[src/rtl/dec_pkg.sv]
// rtl/dec_pkg.sv - shared types and sizes for the decoder select arbiter
package dec_pkg;

  localparam int SEL_W = 2;
  localparam int N_CH  = 4;

  typedef enum logic [1:0] {
    ST_IDLE  = 2'd0,
    ST_GRANT = 2'd1,
    ST_GAP   = 2'd2
  } state_t;

endpackage

[src/rtl/dec_sel_arb_if.sv]
// rtl/dec_sel_arb_if.sv - request/grant bundle between requesters and the decoder arbiter
interface dec_sel_arb_if;
  import dec_pkg::*;

  logic [N_CH-1:0] req;
  logic            done;
  logic            en;
  logic            a0;
  logic            a1;
  logic            timeout;

  modport master (
    output req,
    output done,
    input  en,
    input  a0,
    input  a1,
    input  timeout
  );

  modport slave (
    input  req,
    input  done,
    output en,
    output a0,
    output a1,
    output timeout
  );

endinterface

[src/rtl/rr_pick4.sv]
// rtl/rr_pick4.sv - combinational round-robin pick of four requests
// Scans last+1, last+2, ... (mod 4) and returns the first set request.
module rr_pick4
  import dec_pkg::*;
(
  input  logic [N_CH-1:0]  req,
  input  logic [SEL_W-1:0] last,
  output logic [SEL_W-1:0] idx,
  output logic             valid
);

  logic [SEL_W-1:0] ch;

  always_comb begin
    idx   = '0;
    valid = 1'b0;
    ch    = '0;
    for (int k = 1; k <= N_CH; k++) begin
      ch = last + SEL_W'(k);
      if (!valid && req[ch]) begin
        idx   = ch;
        valid = 1'b1;
      end
    end
  end

endmodule

[src/rtl/dec_sel_arb.sv]
// rtl/dec_sel_arb.sv - round-robin arbiter driving the 2-to-4 decoder select/enable
// One grant at a time with a dead cycle between grants so d0..d3 break before make.
module dec_sel_arb
  import dec_pkg::*;
#(
  parameter int unsigned MAX_HOLD = 15,
  parameter int unsigned CNT_W    = 4
) (
  input  logic         clk,
  input  logic         rst_n,
  dec_sel_arb_if.slave bus
);

  localparam logic [CNT_W-1:0] HOLD_LAST = CNT_W'((MAX_HOLD == 0) ? 0 : MAX_HOLD - 1);

  state_t           state, state_nx;
  logic             en_q, en_nx;
  logic             to_q, to_nx;
  logic [SEL_W-1:0] sel_q, sel_nx;
  logic [SEL_W-1:0] last_q, last_nx;
  logic [CNT_W-1:0] hold_q, hold_nx;

  logic [SEL_W-1:0] pick_idx;
  logic             pick_valid;
  logic             limit_hit;
  logic             owner_req;
  logic             release_now;

  rr_pick4 u_pick (
    .req   (bus.req),
    .last  (last_q),
    .idx   (pick_idx),
    .valid (pick_valid)
  );

  assign limit_hit   = (MAX_HOLD != 0) && (hold_q == HOLD_LAST);
  assign owner_req   = bus.req[sel_q];
  assign release_now = bus.done || !owner_req || limit_hit;

  always_ff @(posedge clk) begin
    if (!rst_n) begin
      state <= ST_IDLE;
    end else begin
      state <= state_nx;
    end
  end

  always_comb begin
    state_nx = state;
    en_nx    = 1'b0;
    to_nx    = 1'b0;
    sel_nx   = sel_q;
    last_nx  = last_q;
    hold_nx  = hold_q;
    case (state)
      ST_IDLE: begin
        if (pick_valid) begin
          state_nx = ST_GRANT;
          en_nx    = 1'b1;
          sel_nx   = pick_idx;
          hold_nx  = '0;
        end
      end
      ST_GRANT: begin
        en_nx   = 1'b1;
        hold_nx = (hold_q == '1) ? hold_q : hold_q + 1'b1;
        if (release_now) begin
          state_nx = ST_GAP;
          en_nx    = 1'b0;
          last_nx  = sel_q;
          // Flag a timeout only when the hold limit alone forced the release.
          to_nx    = limit_hit && !bus.done && owner_req;
        end
      end
      ST_GAP: begin
        state_nx = ST_IDLE;
      end
      default: begin
        state_nx = ST_IDLE;
      end
    endcase
  end

  always_ff @(posedge clk) begin
    if (!rst_n) begin
      en_q   <= 1'b0;
      to_q   <= 1'b0;
      sel_q  <= '0;
      last_q <= SEL_W'(N_CH - 1);
      hold_q <= '0;
    end else begin
      en_q   <= en_nx;
      to_q   <= to_nx;
      sel_q  <= sel_nx;
      last_q <= last_nx;
      hold_q <= hold_nx;
    end
  end

  assign bus.en      = en_q;
  assign bus.a0      = sel_q[0];
  assign bus.a1      = sel_q[1];
  assign bus.timeout = to_q;

endmodule

[src/flat_wrapper.sv]
// flat-port wrapper written by rule: the top's interface ports become plain ports
module dec_sel_arb_flat import dec_pkg::*;
#(
  parameter int unsigned MAX_HOLD = 15,
  parameter int unsigned CNT_W    = 4
)
  (clk, rst_n, bus_req, bus_done, bus_en, bus_a0, bus_a1, bus_timeout);
  dec_sel_arb_if bus_i ();
  input  logic clk;
  input  logic rst_n;
  input wire logic [$bits(bus_i.req)-1:0] bus_req;
  input wire logic [$bits(bus_i.done)-1:0] bus_done;
  output wire logic [$bits(bus_i.en)-1:0] bus_en;
  output wire logic [$bits(bus_i.a0)-1:0] bus_a0;
  output wire logic [$bits(bus_i.a1)-1:0] bus_a1;
  output wire logic [$bits(bus_i.timeout)-1:0] bus_timeout;
  assign bus_i.req = bus_req;
  assign bus_i.done = bus_done;
  assign bus_en = bus_i.en;
  assign bus_a0 = bus_i.a0;
  assign bus_a1 = bus_i.a1;
  assign bus_timeout = bus_i.timeout;
  dec_sel_arb #(.MAX_HOLD(MAX_HOLD), .CNT_W(CNT_W)) u_core (.clk(clk), .rst_n(rst_n), .bus(bus_i));
endmodule
[config.mk]
export PLATFORM = ihp-sg13g2
export DESIGN_NAME = dec_sel_arb_flat
export DESIGN_NICKNAME = d
export VERILOG_FILES = /design/src/rtl/dec_pkg.sv /design/src/rtl/dec_sel_arb_if.sv /design/src/rtl/rr_pick4.sv /design/src/rtl/dec_sel_arb.sv /design/src/flat_wrapper.sv
export SDC_FILE = /design/constraint.sdc
export NUM_CORES = 1
export LEC_CHECK = 0
export BUFFER_PORTS_ARGS = -buffer_cell sg13g2_buf_2
export CAP_MARGIN = 10
export CELL_PAD_IN_SITES_DETAIL_PLACEMENT = 2
export CELL_PAD_IN_SITES_GLOBAL_PLACEMENT = 2
export CORE_AREA = 20 20 83 86
export CTS_CLUSTER_DIAMETER = 60
export DETAILED_ROUTE_END_ITERATION = 16
export DIE_AREA = 0 0 103 106
export PLACE_DENSITY_LB_ADDON = 0.1
export SETUP_SLACK_MARGIN = 0.3
export SYNTH_ARGS = -nofsm -noshare
export SYNTH_HDL_FRONTEND = slang
export SYNTH_SLANG_ARGS = --single-unit
[constraint.sdc]
create_clock -name clk -period 2.9 [get_ports clk]
set_clock_uncertainty 0.1 [all_clocks]
set_input_delay 0.29 -clock clk [delete_from_list [all_inputs] [get_ports clk]]
set_output_delay 0.29 -clock clk [all_outputs]
set_load 0.05 [all_outputs]
==> flow_summary.ini, run 1 <==
[power_and_ir_drop]
power_frac_clock_pct = 15.3
swShare_pct = 22.51
power_uw = 368.7
switchingPower_uw = 82.99
p_leak_uw = 0.1452
ir_drop_uv = 938.8
power_density_nw_per_um2 = 255.9
pwr-share-seq_pct = 67.5
internal_power_uw = 285.6
combPwrFrac_pct = 17.2

[worst_hold_path]
hold_depth = 3
min_path_type = in2reg

[synthesis]
yosysSeqAreaShare_pct = 46.96
yosys_warnings = 1
synth_cells = 83
yosys.cell_types.count = 23
synth_area_sq_um = 1252
synth_seq_cells = 12
postSynthAreaPerCell_sq_um = 15.08

[critical_path]
cp.required_ps = 2860
crit_type = reg2reg
path_delay_family = compound AO/OA/AOI/OAI gates
cp_max_fo = 6
slowest_stage = dfrbpq_1
crit_path_max_incr_delay_ps = 260
path_buf_inv = 0
endpoint_kind = flip-flop
r2r_cells = 4
crit_top_cell = mux2_1
cp_data_arrival_time_ps = 1120
start_kind = flip-flop
cp.depth = 4
cp_cell_sequence = mux2_1, a22oi_1, o21ai_1, mux2_1

[timing]
slew_headroom_pct = 88.89
fmaxAchievable_mhz = 861.8
worst_pin_slew_ps = 278.6
tns_ps = 0
finalHoldViolations = 0
setup_viol = 0
rsz0062_at_grt = false
finalCriticalPeriod_ps = 1160
drv_fanout = 0
fin_crit_sh_pct = 40.01
slew_violations = 0

[cells_and_area]
final_layout_size_suffix_gt1_share_pct = 13.21
antenna_cells = 0
fin_nets = 115
syn2layout_area_growth_pct = 15.07
final_core_util_pct = 38.17
final_area_sq_um = 1441

[drt]
viasPerCell = 5.717
ant_nets = 0
metal4_length_microns = 10
initialDrtViolationCount = 45
wl_metal2_mm = 1.381
drt_wl_total_mm = 2.547
wire_per_inst_microns = 24.03
drc_errors = 0
vias = 606
metal3WireLength_mm = 1.155
firstDrtPassIters = 2

[clock_tree]
h-tree-depth = 1
clk_pin_slew_ps = 70
cts-root-buf = buf_2
post-cts-setup-buffers = 0
cts_sinks = 12
cts_tree = done
clockBufferDepth = 2
clk_latency_ps = 170
holdBufCountCts = 0
cts_buffers = 3
cts_resized = 0

[die]
core.rowCount = 16
coreArea_sq_um = 3774
die_area_sq_um = 10920
nWellTaps = 0
start_util_pct = 33.17
die_h_microns = 106
io-pin-count = 11
die_x_microns = 103

[placed_design]
gp_congestion = 0.4611
place_hpwl_mm = 1.952
post_dp_cell_area_sq_um = 1413
port-buffer-count = 10

[job]
cap_violations = 0

[global_route]
track_usage_pct = 3.516
grt-ovfl-total = 0
grt_pass1_wl_mm = 4.111
grt_max_degree = 9
antenna_found_initial = 0
grt_pass1_vias = 676

[run_status]
status = complete, no violations
==> synth_stat cells <==
cell      instances  area share [%]
nand3_1           4             2.9
inv_1             5             2.2
and3_1            2             2.0
nand4_1           1            0.87
nand2b_1          7             5.1
and2_1            4             2.9
nor3_1            3             2.2
nand2_1           4             2.3
buf_2             1            0.72
or2_1             2             1.4
a21oi_1           6             4.3
o21ai_1           7             5.1
or4_2             1             1.3
tiehi             1            0.58
a22oi_1           2             1.7
or4_1             1             1.2
nor2_1           10             5.8
dfrbpq_1         12              47
a221oi_1          1             1.2
or3_1             1             1.0
mux2_1            3             4.3
nor4_1            2             1.7
nor2b_1           3             2.2
==> cells in the final DEF (no fill, tap or decap), types with 3 or more instances in the layout <==
master    count
a21oi_1       6
and2_1        4
buf_2        13
dfrbpq_1     12
inv_1         5
mux2_1        3
nand2_1       4
nand2b_1      7
nand3_1       4
nor2_1       10
nor2b_1       3
nor3_1        3
o21ai_1       7
tiehi        12
==> worst paths after layout <==
check / start / slack (ps) / endpoint
setup / recovery: u_core.sel_q[0] / 1740 / u_core.last_q[1]
hold / removal: rst_n / 200 / u_core.hold_q[3]
setup reg to reg: u_core.sel_q[0] / 1740 / u_core.last_q[1]
hold reg to reg: u_core.hold_q[2] / 220 / u_core.hold_q[2]
==> state kept, by name (all words and copies together) (netlist names) <==
register,flops
u_core.bus.en,1
u_core.bus.timeout,1
u_core.hold_q,4
u_core.last_q,2
u_core.sel_q,2
u_core.state,2
==> cell families (layout without fill, tap and decap cells) <==
family	Yosys count	after routing	synth area share [%]
other	1	12	0.5797
buffers and inverters	6	18	2.899
DFF	12	12	46.96
AOI/OAI and AO/OA	16	16	12.31
and+or+nand+nor	45	45	32.90
muxes	3	3	4.348
==> per-stage QoR <==
stage	setup slack, ps	std cells	hold WS [ps]
after CTS	1735	106	198.0
after global placement	1554	103	192.2
final	1740	106	201.4
after detailed placement	1592	103	194.9
after floorplan	1710	94	173.3
after global routing	1665	106	202.6
==> power by group through the flow <==
stage | clock network (uW) | logic [uW] | registers [uW]
floorplan | 0 | 38.7 | 259
global placement | 0 | 63.2 | 253
detailed placement | 0 | 63.5 | 253
CTS | 59.4 | 63.8 | 249
global route | 65.2 | 70.5 | 250
finish | 56.3 | 63.5 | 249
==> worst register-to-register path: stages (launching register included) <==
cell and delay (ps):
dfrbpq_1 260, mux2_1 190, a22oi_1 220, o21ai_1 140, mux2_1 150
==> cell type report <==
cell class | instances | area [sq um]
tie cells | 12 | 87.09
multi-input cells | 64 | 620.5
fillers | 279 | 2333
flip-flops and latches | 12 | 587.9
clock buffers | 3 | 27.22
repair buffers | 10 | 90.72
inverters | 5 | 27.22
==> per-layer routing <==
| metal | GRT usage, % | share of wire [%] |
|---|---|---|
| Metal5 | 0 | 0 |
| Metal4 | 0 | 0.39 |
| Metal3 | 5.563 | 45 |
| Metal2 | 9.011 | 54 |
Note: power is estimated with default switching activity, not from simulation.
==> inputs of run 2 (changes only) <==
--- a/config.mk
+++ b/config.mk
@@ -5,14 +5,15 @@
 export SDC_FILE = /design/constraint.sdc
 export NUM_CORES = 1
 export LEC_CHECK = 0
+export ABC_AREA = 1
 export BUFFER_PORTS_ARGS = -buffer_cell sg13g2_buf_2
 export CAP_MARGIN = 10
 export CELL_PAD_IN_SITES_DETAIL_PLACEMENT = 2
 export CELL_PAD_IN_SITES_GLOBAL_PLACEMENT = 2
-export CORE_AREA = 20 20 83 86
+export CORE_AREA = 20 20 92 95
 export CTS_CLUSTER_DIAMETER = 60
 export DETAILED_ROUTE_END_ITERATION = 16
-export DIE_AREA = 0 0 103 106
+export DIE_AREA = 0 0 112 115
 export PLACE_DENSITY_LB_ADDON = 0.1
 export SETUP_SLACK_MARGIN = 0.3
 export SYNTH_ARGS = -nofsm -noshare
==> constraint.sdc (replaced) <==
create_clock -name clk -period 0.99 [get_ports clk]
set_clock_uncertainty 0.1 [all_clocks]
set_input_delay 0.099 -clock clk [delete_from_list [all_inputs] [get_ports clk]]
set_output_delay 0.099 -clock clk [all_outputs]
set_load 0.05 [all_outputs]
==> run 2 against run 1 <==
Effect of this change: the run now ends with negative setup slack unresolved; sequential power increased to 3.3 times the previous value; combinational power rose to 14 times the previous value; hold slack got worse by 170 ps; global-route usage increased by 0.94 points; clock power rose to 4.2 times the previous value; first-iteration DRC count is 13% higher; fmax increased by 0.44%.
==> flow_summary.ini, run 2 <==
[die]
start_util_pct = 30.55
core.rowCount = 19
die_x_microns = 112
die_area_sq_um = 12880
nWellTaps = 0
coreArea_sq_um = 5137
die_h_microns = 115
io-pin-count = 11

[critical_path]
r2r_cells = 11
cp.required_ps = 950
crit_path_max_incr_delay_ps = 230
cp_data_arrival_time_ps = 1120
start_kind = flip-flop
crit_type = reg2reg
rrSetupSlack_ps = -170
crit_top_cell = nor2_2
cp_cell_sequence = buf_8, nor2_2, nor2_2, nor2_2, nand2_2, nand3_1, buf_4, inv_4, nand3_1, nor2_1, nor2_1
timing.rr.end = u_core.sel_q[1]
endpoint_kind = flip-flop
rr_startpoint = u_core.last_q[0]
slowest_stage = dfrbpq_2
cp_max_fo = 6

[job]
cap_violations = 0

[synthesis]
postSynthAreaPerCell_sq_um = 12.46
yosys.cell_types.count = 19
synth-simple-area-share_pct = 40.92
synth_comb_area_leader = simple AND/OR/NAND/NOR gates
yosysSeqAreaShare_pct = 37.46
synthXorXnorAreaFrac_pct = 1.850
synth_area_sq_um = 1569
synth_mux_area_share_pct = 0
synth_cells = 126
yosys_most_used_dff = dfrbpq_1
synth-compound-area-share_pct = 9.249
yosys_warnings = 1
post-synth-top-count-cell = nand2_1
synth.area.top_cells = dfrbpq_1, nand2_1, nor2_1, nand3_1, nor2_2
synth_top_area_share_pct = 37.46
synth_area_leader_cell = dfrbpq_1
synth_common_cells = nand2_1, nor2_1, inv_1
synth_seq_cells = 12

[power_and_ir_drop]
power_uw = 1972
ir_drop_uv = 8032
power_density_nw_per_um2 = 905.9
p_leak_uw = 0.1918

[clock_tree]
cts_buffers = 3
clk_latency_ps = 180
cts_tree = done
clk_pin_slew_ps = 50
clockBufferDepth = 2
h-tree-depth = 1
holdBufCountCts = 0
cts_sinks = 12
cts-root-buf = buf_4

[timing]
finalHoldViolations = 0
fin_ws_ps = -165.3
tns_ps = -1216
worst_pin_slew_ps = 197.4
rsz0062_at_grt = true
setup_viol = 11
slew_violations = 0
fin_crit_sh_pct = 116.7
slew_headroom_pct = 92.13
drv_fanout = 0
fmaxAchievable_mhz = 865.6
finalCriticalPeriod_ps = 1155

[global_route]
grt_max_degree = 8
antenna_found_initial = 0
grt-ovfl-total = 0
grt_pass1_wl_mm = 6.148
track_usage_pct = 4.455
grt_pass1_vias = 973

[worst_hold_path]
hold_depth = 4
holdPathEnd = u_core.bus.timeout
min_path_type = in2reg
hold_start = bus_done

[cells_and_area]
largest_reg_flops = 4
antenna_cells = 0
regMostFlops = u_core.hold_q
fin_nets = 189
final_core_util_pct = 42.39
final_layout_size_suffix_gt1_share_pct = 28.73
most-common-layout-cells = nand2_1, buf_1, inv_1
syn2layout_area_growth_pct = 38.73

[drt]
wire_per_inst_microns = 21.26
wl_metal2_mm = 2.643
vias = 914
metal4_length_microns = 5
drc_errors = 0
metal3WireLength_mm = 1.199
ant_nets = 0
initialDrtViolationCount = 51
drt_wl_total_mm = 3.848
firstDrtPassIters = 4
viasPerCell = 5.050

[placed_design]
port-buffer-count = 10
place_hpwl_mm = 3.083
pre_cts_slack_ps = -164.8
gp_congestion = 0.4708

[run_status]
status = finished with violations
violations = negative setup slack
run 2: changes by cell type after synthesis, sizes merged, moves of 3 or more:
cell    before  now
nand2        4   36
mux2         3    0
nand3        4   12
nor2        10   23
nand2b       7    2
and2         4    0
inv          5   16
nor2b        3    0
run 2: repair_timing:
action | in CTS | in global routing
setup buffers | 3 | 5
gates resized for setup | 20 | 7
endpoints found under the setup margin | 16 | 16
pin swaps | 3 | 5
run 2: how the worst max path moves through the flow:
stage | startpoint | to | slack (ps) | depth (start not counted)
floorplan | u_core.last_q[0] | u_core.sel_q[1] | -20 | 11
finish | u_core.last_q[0] | u_core.sel_q[1] | -170 | 11
CTS | u_core.last_q[0] | u_core.sel_q[1] | -170 | 11
detailed placement | u_core.last_q[0] | u_core.sel_q[1] | -160 | 11
global placement | u_core.last_q[0] | u_core.sel_q[1] | -150 | 11
global route | u_core.last_q[0] | u_core.sel_q[1] | -240 | 11
run 2: layout make-up:
class	instances	area, sq um
fillers	371	2959
multi-input cells	95	870.9
flip-flops and latches	12	593.3
repair buffers	42	471.7
inverters	16	103.4
tie cells	12	87.09
clock buffers	4	50.80
run 2: cell families (layout without fill, tap and decap cells):
| kind of cell | after synthesis | in the layout |
|---|---|---|
| other cells | 1 | 12 |
| xor+xnor | 2 | 2 |
| buf+inv | 18 | 62 |
| simple gates | 77 | 77 |
| flops | 12 | 12 |
| compound gates | 16 | 16 |
run 2: per-stage QoR:
| step | area (sq um) | hold slack, ps | instances |
|---|---|---|---|
| floorplan | 1662 | 84.54 | 137 |
| detailed placement | 1892 | 208.3 | 169 |
| finish | 2177 | 29.62 | 181 |
| global route | 2177 | 37.05 | 181 |
| global placement | 1892 | 192.7 | 169 |
| CTS | 2076 | 18.57 | 176 |
run 2: critical path, delay by kind of cell (launching register included):
family / cells / cell delay, ps
buf+inv: 3 / 230
flops: 1 / 230
simple gates: 8 / 460
run 2: metal layers:
layer	vias to the layer above	global-route usage (%)	part of all wire (%)
Metal1	506	-	-
Metal3	2	4.735	31
Metal5	-	0	0
Metal4	0	0	0.13
Metal2	406	14.66	69
run 2: where the power goes:
group / switching (uW) / internal (uW) / total (uW)
Clock: 115 / 123 / 238
Sequential: 60.6 / 760 / 821
Combinational: 485 / 429 / 913
==> inputs of run 3 (changes only) <==
--- a/config.mk
+++ b/config.mk
@@ -15,6 +15,7 @@
 export DETAILED_ROUTE_END_ITERATION = 16
 export DIE_AREA = 0 0 112 115
 export PLACE_DENSITY_LB_ADDON = 0.1
+export REMOVE_ABC_BUFFERS = 1
 export SETUP_SLACK_MARGIN = 0.3
 export SYNTH_ARGS = -nofsm -noshare
 export SYNTH_HDL_FRONTEND = slang
==> run 3 against run 2 <==
Effect of this change: the flow still finishes with violations (negative setup slack); register-to-register slack worse by 30 ps; non-clock buffer count grew 6; first-iteration DRC count is 16% lower; via count is 4.3% higher; global-route usage is 0.12 points higher; sequential cell count stayed put; design area up 4.7%; routed wire length increased by 3.1%.
==> flow_summary.ini, run 3 (synthesis results as in run 2) <==
[timing]
fmaxAchievable_mhz = 847.0
worst_pin_slew_ps = 239.4
fin_ws_ps = -190.7
drv_fanout = 0
setup_viol = 10
rsz0062_at_grt = true
fin_crit_sh_pct = 119.3
finalHoldViolations = 0
slew_violations = 0
slew_headroom_pct = 90.45
finalCriticalPeriod_ps = 1181
hold_ws_ps = 27.16

[drt]
firstDrtPassIters = 4
metal3WireLength_mm = 1.293
viasPerCell = 5.124
vias = 953
metal4_length_microns = 19
initialDrtViolationCount = 43
drc_errors = 0
wl_metal2_mm = 2.653
highest_layer = Metal4
ant_nets = 0
wire_per_inst_microns = 21.33
drt_wl_total_mm = 3.967

[power_and_ir_drop]
power_uw = 2063
power_density_nw_per_um2 = 905.1
p_leak_uw = 0.1843
ir_drop_uv = 7814

[critical_path]
crit_top_cell = nor2_1
endpoint_kind = flip-flop
cp.required_ps = 940
path_buf_inv = 2
cp_data_arrival_time_ps = 1130
path_delay_family = simple AND/OR/NAND/NOR gates
cp_max_fo = 5
slowest_stage = dfrbpq_2
crit_path_max_incr_delay_ps = 230
cp_cell_sequence = nor2_1, buf_1, nor3_1, buf_1, o21ai_1, nand3_1, nor2_1, nor2_1
crit_type = reg2reg
start_kind = flip-flop

[cells_and_area]
antenna_cells = 0
final_common_cell = buf_1
final_layout_size_suffix_gt1_share_pct = 31.18
regMostFlops = u_core.hold_q
most-common-layout-cells = buf_1, nand2_1, inv_1
fin_nets = 195
syn2layout_area_growth_pct = 45.20
largest_reg_flops = 4
n_fill_cell = 379
final_core_util_pct = 44.37
final_area_sq_um = 2279

[die]
start_util_pct = 30.55
coreArea_sq_um = 5137
die_x_microns = 112
die_area_sq_um = 12880
die_h_microns = 115
io-pin-count = 11
nWellTaps = 0
core.rowCount = 19

[clock_tree]
clk_pin_slew_ps = 50
clockBufferDepth = 2
cts-root-buf = buf_4
cts_tree = done
cts_buffers = 3
cts_sinks = 12
h-tree-depth = 1
clk_latency_ps = 170

[placed_design]
pre_cts_slack_ps = -222.4
gp_congestion = 0.4553
port-buffer-count = 10
post_dp_cell_area_sq_um = 1938
place_hpwl_mm = 3.227

[global_route]
grt_pass1_wl_mm = 6.386
antenna_found_initial = 0
grt-ovfl-total = 0
track_usage_pct = 4.571
grt_max_degree = 8
grt_pass1_vias = 1042

[job]
cap_violations = 0

[worst_hold_path]
min_path_type = in2reg

[run_status]
violations = negative setup slack
status = finished with violations
[run 3: final timing paths]
path,start,to,slack [ps],cells after the start
min,bus_done,u_core.bus.timeout,30,4
min reg2reg,u_core.hold_q[2],u_core.bus.timeout,220,2
max,u_core.last_q[0],u_core.sel_q[1],-190,8
max reg2reg,u_core.last_q[0],u_core.sel_q[1],-190,8
[run 3: metrics by stage]
stage / instances / TNS, ps
finish: 186 / -1084
CTS: 184 / -1067
global route: 186 / -2049
global placement: 176 / -900.2
floorplan: 135 / -1570
detailed placement: 176 / -1286
[run 3: area by class of cell]
class | instances | area, sq um | area share (%)
tie | 12 | 87.09 | 3.822
clock buffer | 3 | 43.55 | 1.911
multi-input combinational | 95 | 885.4 | 38.85
timing repair buffer | 48 | 566.1 | 24.84
inverter | 16 | 103.4 | 4.538
sequential | 12 | 593.3 | 26.03
[run 3: report_power, final]
group          total [uW]  switching, uW  internal, uW
Combinational        1030            515           510
Sequential            821           60.3           761
Clock                 216            105           112
[run 3: routing by layer]
layer / vias up / global-route usage (%)
Metal5: - / 0
Metal4: 0 / 0
Metal3: 4 / 5.214
Metal2: 429 / 14.54
Metal1: 520 / -
[run 3: what timing repair did]
item | 4_1_cts | 5_1_grt
resized for setup | 34 | 7
pin swaps | 6 | 2
endpoints found under the setup margin | 16 | 16
hold buffers | 0 | 0
setup buffers | 5 | 2
cloned | 0 | 0
endpoints found under the hold margin | 0 | 0
[run 3: worst register-to-register path, stage by stage (launching register included)]
cell and delay, ps:
dfrbpq_2 230, nor2_1 80, buf_1 80, nor3_1 210, buf_1 130, o21ai_1 80
nand3_1 60, nor2_1 40, nor2_1 50
